===== src/rtl/id_ex_pipe.sv =====
// ID/EX pipeline register with load-use hazard detection, downstream hold and jump flush.
// A load-use hazard inserts a one-cycle bubble; ex_stall freezes the whole stage.
module id_ex_pipe #(
    parameter logic [15:0] STALL_CNT_MAX = 16'hFFFF
) (
    input  logic        clk,
    input  logic        rst,
    input  logic        id_valid,
    input  logic [31:0] id_instr,
    input  logic [31:0] id_pc,
    input  logic [31:0] id_rs_data,
    input  logic [31:0] id_rt_data,
    input  logic [31:0] id_imm_ext,
    input  logic        ctl_ex_regwr,
    input  logic        ctl_memread,
    input  logic [1:0]  ctl_asel,
    input  logic        ctl_bsel,
    input  logic [4:0]  ctl_aluop,
    input  logic        ctl_wdstsel,
    input  logic        ctl_mem_regwr,
    input  logic [1:0]  ctl_be,
    input  logic        ctl_dmwr,
    input  logic        ctl_wb_regwr,
    input  logic [1:0]  ctl_wcsel,
    input  logic        ctl_wdstregsel,
    input  logic        ctl_jmp,
    input  logic        ctl_jmpr,
    input  logic        ex_stall,
    output logic [31:0] ex_instr,
    output logic [31:0] ex_pc,
    output logic [31:0] ex_rs_data,
    output logic [31:0] ex_rt_data,
    output logic [31:0] ex_imm_ext,
    output logic        ex_ex_regwr,
    output logic        ex_memread,
    output logic [1:0]  ex_asel,
    output logic        ex_bsel,
    output logic [4:0]  ex_aluop,
    output logic        ex_wdstsel,
    output logic        ex_mem_regwr,
    output logic [1:0]  ex_be,
    output logic        ex_dmwr,
    output logic        ex_wb_regwr,
    output logic [1:0]  ex_wcsel,
    output logic        ex_wdstregsel,
    output logic        ex_valid,
    output logic [4:0]  ex_dst,
    output logic        pc_write,
    output logic        ifid_write,
    output logic        ifid_flush,
    output logic        hazard_stall,
    output logic [15:0] stall_cnt
);

    typedef enum logic {RUN, HOLD} state_t;

    typedef struct packed {
        logic       ex_regwr;
        logic       memread;
        logic [1:0] asel;
        logic       bsel;
        logic [4:0] aluop;
        logic       wdstsel;
        logic       mem_regwr;
        logic [1:0] be;
        logic       dmwr;
        logic       wb_regwr;
        logic [1:0] wcsel;
        logic       wdstregsel;
    } ctl_t;

    typedef struct packed {
        logic [31:0] instr;
        logic [31:0] pc;
        logic [31:0] rs_data;
        logic [31:0] rt_data;
        logic [31:0] imm_ext;
        logic [4:0]  dst;
    } data_t;

    localparam logic [5:0] OP_RTYPE = 6'b000000;
    localparam logic [5:0] OP_J     = 6'b000010;
    localparam logic [5:0] OP_JAL   = 6'b000011;
    localparam logic [5:0] OP_BEQ   = 6'b000100;
    localparam logic [5:0] OP_BNE   = 6'b000101;
    localparam logic [5:0] OP_LUI   = 6'b001111;
    localparam logic [5:0] OP_SB    = 6'b101000;
    localparam logic [5:0] OP_SH    = 6'b101001;
    localparam logic [5:0] OP_SW    = 6'b101011;

    state_t      state_q, state_d;
    ctl_t        ctl_q, ctl_d, ctl_in;
    data_t       data_q, data_d, data_in;
    logic        valid_q, valid_d;
    logic [15:0] cnt_q, cnt_d;

    logic [5:0]  opcode;
    logic [4:0]  rs_idx, rt_idx, dst_in;
    logic        rs_used, rt_used, load_use;

    function automatic logic [15:0] sat_inc(input logic [15:0] v);
        return (v >= STALL_CNT_MAX) ? v : v + 16'd1;
    endfunction

    assign opcode = id_instr[31:26];
    assign rs_idx = id_instr[25:21];
    assign rt_idx = id_instr[20:16];

    assign dst_in = ctl_wdstregsel ? 5'd31 :
                    ctl_wdstsel    ? id_instr[15:11] : id_instr[20:16];

    assign rs_used = id_valid && (opcode != OP_J) && (opcode != OP_JAL) && (opcode != OP_LUI);
    assign rt_used = id_valid && ((opcode == OP_RTYPE) || (opcode == OP_BEQ) || (opcode == OP_BNE) ||
                                  (opcode == OP_SW) || (opcode == OP_SB) || (opcode == OP_SH));

    // Compared against whatever EX currently holds, including contents frozen by a hold.
    assign load_use = valid_q && ctl_q.memread && (data_q.dst != 5'd0) &&
                      ((rs_used && (data_q.dst == rs_idx)) || (rt_used && (data_q.dst == rt_idx)));

    assign ctl_in = '{
        ex_regwr:   ctl_ex_regwr,
        memread:    ctl_memread,
        asel:       ctl_asel,
        bsel:       ctl_bsel,
        aluop:      ctl_aluop,
        wdstsel:    ctl_wdstsel,
        mem_regwr:  ctl_mem_regwr,
        be:         ctl_be,
        dmwr:       ctl_dmwr,
        wb_regwr:   ctl_wb_regwr,
        wcsel:      ctl_wcsel,
        wdstregsel: ctl_wdstregsel
    };

    assign data_in = '{
        instr:   id_instr,
        pc:      id_pc,
        rs_data: id_rs_data,
        rt_data: id_rt_data,
        imm_ext: id_imm_ext,
        dst:     dst_in
    };

    always_comb begin
        state_d      = state_q;
        ctl_d        = ctl_q;
        data_d       = data_q;
        valid_d      = valid_q;
        cnt_d        = cnt_q;
        pc_write     = 1'b1;
        ifid_write   = 1'b1;
        ifid_flush   = 1'b0;
        hazard_stall = 1'b0;

        case (state_q)
            RUN:     if (ex_stall)  state_d = HOLD;
            HOLD:    if (!ex_stall) state_d = RUN;
            default: state_d = RUN;
        endcase

        if (!rst) begin
            if (ex_stall) begin
                pc_write   = 1'b0;
                ifid_write = 1'b0;
            end else if (load_use) begin
                // Data registers still load; nothing downstream looks at them while invalid.
                pc_write     = 1'b0;
                ifid_write   = 1'b0;
                hazard_stall = 1'b1;
                ctl_d        = '0;
                valid_d      = 1'b0;
                data_d       = data_in;
                cnt_d        = sat_inc(cnt_q);
            end else begin
                ifid_flush = id_valid && (ctl_jmp || ctl_jmpr);
                ctl_d      = ctl_in;
                valid_d    = id_valid;
                data_d     = data_in;
            end
        end
    end

    always_ff @(posedge clk) begin
        if (rst) begin
            state_q <= RUN;
            ctl_q   <= '0;
            data_q  <= '0;
            valid_q <= 1'b0;
            cnt_q   <= '0;
        end else begin
            state_q <= state_d;
            ctl_q   <= ctl_d;
            data_q  <= data_d;
            valid_q <= valid_d;
            cnt_q   <= cnt_d;
        end
    end

    assign ex_instr      = data_q.instr;
    assign ex_pc         = data_q.pc;
    assign ex_rs_data    = data_q.rs_data;
    assign ex_rt_data    = data_q.rt_data;
    assign ex_imm_ext    = data_q.imm_ext;
    assign ex_dst        = data_q.dst;
    assign ex_ex_regwr   = ctl_q.ex_regwr;
    assign ex_memread    = ctl_q.memread;
    assign ex_asel       = ctl_q.asel;
    assign ex_bsel       = ctl_q.bsel;
    assign ex_aluop      = ctl_q.aluop;
    assign ex_wdstsel    = ctl_q.wdstsel;
    assign ex_mem_regwr  = ctl_q.mem_regwr;
    assign ex_be         = ctl_q.be;
    assign ex_dmwr       = ctl_q.dmwr;
    assign ex_wb_regwr   = ctl_q.wb_regwr;
    assign ex_wcsel      = ctl_q.wcsel;
    assign ex_wdstregsel = ctl_q.wdstregsel;
    assign ex_valid      = valid_q;
    assign stall_cnt     = cnt_q;

endmodule


===== config.mk =====
export PLATFORM = asap7
export DESIGN_NAME = id_ex_pipe
export DESIGN_NICKNAME = d
export VERILOG_FILES = /design/src/rtl/id_ex_pipe.sv
export SDC_FILE = /design/constraint.sdc
export NUM_CORES = 1
export LEC_CHECK = 0
export BUFFER_PORTS_ARGS = -buffer_cell BUFx2_ASAP7_75t_R
export CAP_MARGIN = 20
export CORE_MARGIN = 1.2
export CORE_UTILIZATION = 45
export CORNER = WC
export DETAILED_ROUTE_END_ITERATION = 6
export GPL_ROUTABILITY_DRIVEN = 0
export GPL_TIMING_DRIVEN = 0
export PLACE_DENSITY = 0.74
export SYNTH_ARGS = -nofsm -noshare
export SYNTH_HDL_FRONTEND = slang
export SYNTH_SLANG_ARGS = --single-unit

===== constraint.sdc =====
# times in ps, capacitances in fF
create_clock -name clk -period 997 [get_ports clk]
set_input_delay 299.1 -clock clk [delete_from_list [all_inputs] [get_ports clk]]
set_output_delay 299.1 -clock clk [all_outputs]
set_load 0.5 [all_outputs]

===== asap7_excerpts/config.mk =====
# From asap7/config.mk (excerpt)
# A value set with ?= is a default, which the design's own settings replace.
export DONT_USE_CELLS          = *x1p*_ASAP7* *xp*_ASAP7*
export DONT_USE_CELLS          += SDF* ICG*
export IO_PLACER_H             ?= M4
export IO_PLACER_V             ?= M5
export PLACE_DENSITY ?= 0.60
export MIN_ROUTING_LAYER       ?= M2
export MIN_CLK_ROUTING_LAYER   ?= M4
export MAX_ROUTING_LAYER       ?= M7

===== asap7_excerpts/tech.lef =====
# From asap7/lef/asap7_tech_1x_201209.lef (excerpt)
LAYER M2
  TYPE ROUTING ;
  DIRECTION HORIZONTAL ;
  WIDTH 0.018 ;
  PITCH 0.045 0.036 ;
END M2
LAYER M3
  TYPE ROUTING ;
  DIRECTION VERTICAL ;
  PITCH 0.036 ;
  WIDTH 0.018 ;
END M3
LAYER M4
  TYPE ROUTING ;
  DIRECTION HORIZONTAL ;
  PITCH 0.048 ;
  WIDTH 0.024 ;
END M4
LAYER M5
  TYPE ROUTING ;
  DIRECTION VERTICAL ;
  PITCH 0.048 ;
  WIDTH 0.024 ;
END M5
LAYER M6
  TYPE ROUTING ;
  DIRECTION HORIZONTAL ;
  PITCH 0.064 ;
  WIDTH 0.032 ;
END M6
LAYER M7
  TYPE ROUTING ;
  DIRECTION VERTICAL ;
  PITCH 0.064 ;
  WIDTH 0.032 ;
  TYPE ROUTING ;
  DIRECTION VERTICAL ;
END M7
# From asap7/lef/asap7sc7p5t_28_R_1x_220121a.lef (excerpt)
SITE asap7sc7p5t
  CLASS CORE ;
  SIZE 0.054 BY 0.270 ;
END asap7sc7p5t

===== asap7_excerpts/setRC.tcl =====
# From asap7/setRC.tcl (excerpt)
# kohm/um and fF/um, for estimates until the routed wires are extracted.
set_layer_rc -layer M2 -resistance 4.62311E-02 -capacitance 1.84542E-01
set_layer_rc -layer M3 -resistance 3.63251E-02 -capacitance 1.53955E-01
set_layer_rc -layer M4 -resistance 2.03083E-02 -capacitance 1.89434E-01
set_layer_rc -layer M5 -resistance 1.93005E-02 -capacitance 1.71593E-01
set_layer_rc -layer M6 -resistance 1.18619E-02 -capacitance 1.76146E-01
set_layer_rc -layer M7 -resistance 1.25311E-02 -capacitance 1.47030E-01
set_wire_rc -signal -resistance 3.23151E-02 -capacitance 1.73323E-01
set_wire_rc -clock -resistance 5.13971E-02 -capacitance 1.44549E-01

===== asap7_excerpts/cells.lib =====
/* Parts of the Liberty data used for synthesis and timing (excerpt, values as in the source). It
   holds, for a selection of cell families, the type with the most instances after synthesis. Some
   cells of the worst setup path after synthesis are included. Delay tables are given for some arcs
   of that path, cut to the rows and columns near its slews and loads. Where several tables fit an
   arc's edges, the slowest sets its delay; tables that set no delay on this path are left out.
   Further tables are examples, with their first few index points only. Units and nominal
   conditions, the same in each file, are given once. Other cells, attributes and tables are
   omitted. */
/* asap7/lib/NLDM/asap7sc7p5t_AO_RVT_SS_nldm_211120.lib.gz */
library (asap7sc7p5t_AO_RVT_SS_nldm_211120) {
  delay_model : table_lookup;
  capacitive_load_unit (1,ff);
  leakage_power_unit : "1pW";
  time_unit : "1ps";
  voltage_unit : "1V";
  nom_temperature : 100;
  nom_voltage : 0.63;
  operating_conditions (PVT_0P63V_100C) {
    process : 1;
    temperature : 100;
    voltage : 0.63;
  }
  lu_table_template (delay_template_7x7_x1) {
    variable_1 : input_net_transition;
    variable_2 : total_output_net_capacitance;
  }
  cell (AO21x1_ASAP7_75t_R) {
    area : 0.08748;
    pin (Y) {
      direction : output;
      function : "(A1 * A2) + (B)";
      timing () {
        related_pin : "A2";
        timing_sense : positive_unate;
        timing_type : combinational;
        cell_fall (delay_template_7x7_x1) {
          index_1 ("40, 80, 160");
          index_2 ("0.72, 1.44");
          values ( \
            "38.4522, 42.9665", \
            "46.2973, 51.1757", \
            "57.0604, 62.2124" \
          );
        }
      }
    }
    pin (A1) {
      direction : input;
      capacitance : 0.514506;
    }
    pin (A2) {
      direction : input;
      capacitance : 0.528252;
    }
    pin (B) {
      direction : input;
      capacitance : 0.529141;
    }
  }
}
/* asap7/lib/NLDM/asap7sc7p5t_INVBUF_RVT_SS_nldm_220122.lib.gz */
library (asap7sc7p5t_INVBUF_RVT_SS_nldm_211120) {
  lu_table_template (delay_template_7x7_x1) {
    variable_1 : input_net_transition;
    variable_2 : total_output_net_capacitance;
  }
  power_lut_template (power_template_7x7_x1) {
    variable_1 : input_transition_time;
    variable_2 : total_output_net_capacitance;
  }
  cell (BUFx2_ASAP7_75t_R) {
    area : 0.0729;
    leakage_power () {
      value : 1885.9;
    }
    pin (Y) {
      direction : output;
      function : "A";
      internal_power () {
        related_pin : "A";
        rise_power (power_template_7x7_x1) {
          index_1 ("5, 10, 20");
          index_2 ("1.44, 2.88");
          values ( \
            "0.136934, 0.143171", \
            "0.135041, 0.141069", \
            "0.130876, 0.135984" \
          );
        }
      }
    }
    pin (A) {
      direction : input;
      capacitance : 0.5065;
    }
  }
  cell (BUFx6f_ASAP7_75t_R) {
    area : 0.1458;
    pin (Y) {
      direction : output;
      function : "A";
      timing () {
        related_pin : "A";
        timing_sense : positive_unate;
        timing_type : combinational;
        cell_fall (delay_template_7x7_x1) {
          index_1 ("10, 20");
          index_2 ("5.76, 11.52");
          values ( \
            "28.6431, 34.2268", \
            "32.1925, 37.8381" \
          );
        }
      }
    }
    pin (A) {
      direction : input;
      capacitance : 1.11924;
    }
  }
  cell (INVx1_ASAP7_75t_R) {
    area : 0.04374;
    leakage_power () {
      value : 707.158;
    }
    pin (Y) {
      direction : output;
      function : "!A";
    }
    pin (A) {
      direction : input;
      capacitance : 0.578766;
    }
  }
}
/* asap7/lib/NLDM/asap7sc7p5t_OA_RVT_SS_nldm_211120.lib.gz */
library (asap7sc7p5t_OA_RVT_SS_nldm_211120) {
  lu_table_template (delay_template_7x7_x1) {
    variable_1 : input_net_transition;
    variable_2 : total_output_net_capacitance;
  }
  cell (OA21x2_ASAP7_75t_R) {
    area : 0.10206;
    pin (Y) {
      direction : output;
      function : "(A1 * B) + (A2 * B)";
      timing () {
        related_pin : "B";
        timing_sense : positive_unate;
        timing_type : combinational;
        when : "(A1 * !A2)";
        cell_fall (delay_template_7x7_x1) {
          index_1 ("20, 40, 80");
          index_2 ("1.44, 2.88, 5.76");
          values ( \
            "30.3804, 34.8714, 42.6134", \
            "37.3183, 41.8519, 49.6834", \
            "47.5286, 52.336, 60.3197" \
          );
        }
      }
    }
    pin (A1) {
      direction : input;
      capacitance : 0.513005;
    }
    pin (A2) {
      direction : input;
      capacitance : 0.542924;
    }
    pin (B) {
      direction : input;
      capacitance : 0.531608;
    }
  }
}
/* asap7/lib/NLDM/asap7sc7p5t_SEQ_RVT_SS_nldm_220123.lib */
library (asap7sc7p5t_SEQ_RVT_SS_nldm_220123) {
  power_lut_template (passive_power_template_7x1) {
    variable_1 : input_transition_time;
  }
  cell (DFFHQNx1_ASAP7_75t_R) {
    area : 0.2916;
    leakage_power () {
      value : 3148.24;
    }
    pin (QN) {
      direction : output;
      function : "IQN";
    }
    pin (CLK) {
      direction : input;
      capacitance : 0.446638;
      internal_power () {
        when : "(!D * !QN)";
        fall_power (passive_power_template_7x1) {
          index_1 ("5, 10");
          values ( \
            "0.451302, 0.449199" \
          );
        }
      }
    }
    pin (D) {
      direction : input;
      capacitance : 0.524726;
    }
    ff (IQN,IQNN) {
      clocked_on : "CLK";
      next_state : "!D";
    }
  }
}
/* asap7/lib/NLDM/asap7sc7p5t_SIMPLE_RVT_SS_nldm_211120.lib.gz */
library (asap7sc7p5t_SIMPLE_RVT_SS_nldm_211120) {
  lu_table_template (delay_template_7x7_x1) {
    variable_1 : input_net_transition;
    variable_2 : total_output_net_capacitance;
  }
  cell (OR3x1_ASAP7_75t_R) {
    area : 0.08748;
    pin (Y) {
      direction : output;
      function : "(A) + (B) + (C)";
      timing () {
        related_pin : "C";
        timing_sense : positive_unate;
        timing_type : combinational;
        cell_fall (delay_template_7x7_x1) {
          index_1 ("10, 20, 40");
          index_2 ("1.44, 2.88, 5.76");
          values ( \
            "49.8127, 58.8612, 74.3498", \
            "51.8108, 60.8392, 76.32", \
            "55.4759, 64.4735, 79.9924" \
          );
        }
      }
    }
    pin (A) {
      direction : input;
      capacitance : 0.549179;
    }
    pin (B) {
      direction : input;
      capacitance : 0.510903;
    }
    pin (C) {
      direction : input;
      capacitance : 0.511424;
    }
  }
  cell (OR5x1_ASAP7_75t_R) {
    area : 0.11664;
    pin (Y) {
      direction : output;
      function : "(A) + (B) + (C) + (D) + (E)";
      timing () {
        related_pin : "C";
        timing_sense : positive_unate;
        timing_type : combinational;
        cell_fall (delay_template_7x7_x1) {
          index_1 ("5, 10, 20");
          index_2 ("0.72, 1.44");
          values ( \
            "67.2311, 74.3255", \
            "68.2751, 75.3588", \
            "70.1291, 77.1945" \
          );
        }
      }
    }
    pin (A) {
      direction : input;
      capacitance : 0.483058;
    }
    pin (B) {
      direction : input;
      capacitance : 0.434739;
    }
    pin (C) {
      direction : input;
      capacitance : 0.433194;
    }
    pin (D) {
      direction : input;
      capacitance : 0.434474;
    }
    pin (E) {
      direction : input;
      capacitance : 0.47167;
    }
  }
  cell (XNOR2x2_ASAP7_75t_R) {
    area : 0.16038;
    pin (Y) {
      direction : output;
      function : "(A * B) + (!A * !B)";
      timing () {
        related_pin : "B";
        timing_sense : negative_unate;
        timing_type : combinational;
        when : "!A";
        cell_fall (delay_template_7x7_x1) {
          index_1 ("5, 10");
          index_2 ("1.44, 2.88");
          values ( \
            "51.3078, 56.915", \
            "52.9318, 58.5412" \
          );
        }
      }
    }
    pin (A) {
      direction : input;
      capacitance : 0.902191;
    }
    pin (B) {
      direction : input;
      capacitance : 0.858791;
    }
  }
}

# Cells and area after synthesis, for the excerpt's cell types
[synth_cells_by_type] cell="BUFx2" count=230 area_um2=16.767
[synth_cells_by_type] cell="INVx1" count=216 area_um2=9.448
[synth_cells_by_type] cell="DFFHQNx1" count=201 area_um2=58.612
[synth_cells_by_type] cell="OA21x2" count=23 area_um2=2.347
[synth_cells_by_type] cell="OR3x1" count=18 area_um2=1.575
[synth_cells_by_type] cell="AO21x1" count=11 area_um2=0.962
[synth_cells_by_type] cell="OR5x1" count=7 area_um2=0.816
[synth_cells_by_type] cell="XNOR2x2" count=5 area_um2=0.802
[synth_cells_by_type] cell="BUFx6f" count=4 area_um2=0.583
[synth_cells_by_type] cell="types not in the excerpt (18)" count=432 area_um2=44.469
[synth_cells_by_type] cell="total" count=1147 area_um2=136.381

# Slew, load and delay along the worst setup path after synthesis
# No wires, ideal clock.
[synth_launch] path_type="input to output" port_arrival_ps=299.1
[synth_path_arcs] cell="XNOR2x2" pins="B -> Y" edges="rise -> fall" input_slew_ps=0.0 load_cap_fF=0.43 cell_delay_ps=45.8
[synth_path_arcs] cell="OR5x1" pins="C -> Y" edges="fall -> fall" input_slew_ps=14.6 load_cap_fF=0.51 cell_delay_ps=67.1
[synth_path_arcs] cell="OR3x1" pins="C -> Y" edges="fall -> fall" input_slew_ps=23.8 load_cap_fF=1.69 cell_delay_ps=54.1
[synth_path_arcs] cell="OA21x2" pins="B -> Y" edges="fall -> fall" input_slew_ps=28.5 load_cap_fF=1.63 cell_delay_ps=33.9
[synth_path_arcs] cell="BUFx6f" pins="A -> Y" edges="fall -> fall" input_slew_ps=18.9 load_cap_fF=7.24 cell_delay_ps=33.3
[synth_path_arcs] cell="BUFx2" pins="A -> Y" edges="fall -> fall" input_slew_ps=19.4 load_cap_fF=9.69 cell_delay_ps=55.2
[synth_path_arcs] cell="AO21x1" pins="A2 -> Y" edges="fall -> fall" input_slew_ps=54.4 load_cap_fF=1.01 cell_delay_ps=43.1
[synth_path_arcs] cell="BUFx2" pins="A -> Y" edges="fall -> fall" input_slew_ps=19.0 load_cap_fF=0.50 cell_delay_ps=29.6
[synth_capture] arrival_ps=661.1 required_time_ps=697.9 slack_ps=36.8

==> impl_metrics.ini <==
[yosys]
syn-cell-area_sq_um = 136.4
ys_warn_count = 1
yosys.area.top_type = DFFHQNx1
synth-seq-cells = 201
synth_area_leaders = DFFHQNx1 43%, OA211x2 14%, BUFx2 12%
ys_seq_area_share_pct = 42.98
synth_cell_types = 27
post-synth-top-count-cell = BUFx2
syn-mean-instance-area_sq_um = 0.1189
async_flop_share_pct = 0
yosys.area.top_type_share_pct = 42.98
synth_fp_nets = 1332
synthFlopType = DFFHQNx1
synth_common_cells = 230 x BUFx2, 216 x INVx1, 201 x DFFHQNx1
syn_inst = 1147

[placement]
pre_cts_ws_ps = -58.25
place_hpwl_microns = 2759
place_area_sq_um = 168.4
portBuffers = 389

[grt]
grt-ovfl-total = 0
grt_pass1_vias = 9977
grt_pass1_wl_microns = 5180
grtUsageTotal_pct = 10.29
grt_max_degree = 13

[finish]
area_growth_pct = 28.79
final_util_pct = 59.57
final_nets = 1752
drive_gt1_share_pct = 66.25
design_area_sq_um = 175.6
diodes = 0

[sta]
rsz0062_at_grt = no
setup_ws_ps = 13.28
worstMarginPinSlew_ps = 114.7
finalClockSkew_ps = 8.619
finalSetupTns_ps = 0
max_freq_mhz = 1017
relSlewSlack_pct = 64.16
final-setup-viol-count = 0
fin_crit_ps = 983.7
maxSlewViolCount = 0
fin_crit_sh_pct = 98.67
hold_viol = 0

[setup_path]
path_common_cell = BUFx3
cp-end-kind = output pin
worstPathArrival_ps = 685
crit_required_ps = 698
critPathMaxFanout = 10
slowest_delay_ps = 71
crit_slowest_cell = OR5x1
cp-start-kind = input pin
worstSetupPathType = in -> out
critical_path.cell_chain = BUFx3 -> XNOR2x2 -> OR5x1 -> OR3x1 -> OA21x2 -> BUFx12f -> AO21x1 -> BUFx3 -> BUFx3

[run_status]
status = complete, no violations

[floorplan]
core_sq_um = 294.9
die_y_microns = 19.81
die_w_microns = 19.81
start_util_pct = 46.25
ios = 390
rows = 63
dieArea_sq_um = 392.4

[clock_network]
numCtsBuffers = 26
insertion_delay_ps = 139
cts_tree = done
hold_buffers = 0
cts_sinks = 201
cts_buffer_depth = 3
path_clk_slew_ps = 24
h-tree-depth = 1
root_buffer = BUFx4

[min_path]
hold_path.class = reg -> reg

[pwr]
power_uw = 450.7
irDropWorstVdd_uv = 1187
power_density_mw_per_mm2 = 2566
total_leakage_power_uw = 2.288

[route]
dr.pass1.iters = 6
wl_per_cell_microns = 2.041
drc = 0
dr_total_vias = 10812
avgViaCountPerCell = 6.319
finalWirelength_microns = 3492
dr.first_iter.drc_count = 220
ant_nets = 0

[flow_run]
drv_cap = 0
-- cell families (layout without fill, tap and decap cells) --
group / count (synthesis) / in the layout / share of synthesized area, %
buf+inv: 452 / 890 / 19.79
simple gates: 255 / 255 / 16.75
compound gates: 229 / 229 / 19.25
flops: 201 / 201 / 42.98
xor+xnor: 10 / 10 / 1.229
-- sequential cells by signal, summed over array words and instances (netlist names) --
register       cells
ex_wdstregsel      1
ex_wdstsel         1
ex_wb_regwr        1
ex_imm_ext        32
ex_aluop           5
ex_rs_data        32
ex_be              2
ex_pc             32
ex_wcsel           2
ex_bsel            1
ex_mem_regwr       1
ex_rt_data        32
ex_valid           1
ex_dmwr            1
ex_ex_regwr        1
ex_dst             5
stall_cnt         16
ex_memread         1
ex_instr          32
ex_asel            2
-- power by group --
| part | total [uW] | switching, uW | internal [uW] |
|---|---|---|---|
| registers | 204 | 3.78 | 200 |
| logic | 81.2 | 30.3 | 49.3 |
| clock network | 165 | 67.5 | 97.7 |
| total | 451 | 102 | 347 |
-- cells in the final DEF, fill, tap and decap left out, types with 2 or more instances in the layout --
cell and n:
BUFx2 624, INVx1 216, DFFHQNx1 201, OA211x2 166, OR2x2 162, BUFx8 24, OA21x2 23, AND3x1 22
AND2x2 19, OR3x1 18, OAI21x1 14, AO21x1 11, OR4x1 11, NOR2x1 11, AOI21x1 9, OR5x1 7
BUFx4f 7, XNOR2x2 5, XNOR2x1 5, AO221x1 5, BUFx10 5, BUFx4 4, BUFx3 4, BUFx6f 3
INVx3 2
-- final cells by class --
| type | count | area (sq um) |
|---|---|---|
| tap | 126 | 3.674 |
| clock buffer | 44 | 6.663 |
| sequential | 201 | 58.61 |
| fill | 1627 | 119.2 |
| timing repair buffer | 394 | 28.77 |
| inverter | 216 | 9.448 |
| buffer | 234 | 17.55 |
| clock inverter | 2 | 0.1458 |
| multi-input combinational | 494 | 50.78 |
-- routing by layer --
metal,vias up,wire (microns),track usage (%)
M7,-,0,0
M6,0,0,0
M5,2,306,4.713
M4,261,510,5.441
M3,786,1421,18.51
M2,5432,1253,22.40
M1,4331,-,-
-- timing repair --
action / in CTS / in global routing
resized for setup: 9 / 0
pin swaps: 3 / 1
setup buffers: 4 / 1
endpoints found under the setup margin: 4 / 2
gates cloned: 0 / 0
-- through the flow --
step | cells | hold WS, ps
finish | 1711 | 87.99
global route | 1711 | 93.80
CTS | 1711 | 88.18
detailed placement | 1662 | 88.37
global placement | 1662 | 87.41
floorplan | 1147 | 82.76
-- critical path, delay by kind of cell --
family	cells	cell delay [ps]
AOI/OAI and AO/OA	2	89
buffers and inverters	4	119
xor gates and xnor gates	1	51
and+or+nand+nor	2	122
-- worst paths after layout --
kind / from / end / slack (ps) / cells after the start
hold / removal: stall_cnt[13] / stall_cnt[13] / 88 / 1
setup / recovery: id_instr[21] / pc_write / 13 / 9
setup reg to reg: ex_dst[0] / stall_cnt[9] / 438 / 8
hold reg to reg: stall_cnt[13] / stall_cnt[13] / 88 / 1
No activity file was read; power rests on OpenSTA's default activity.
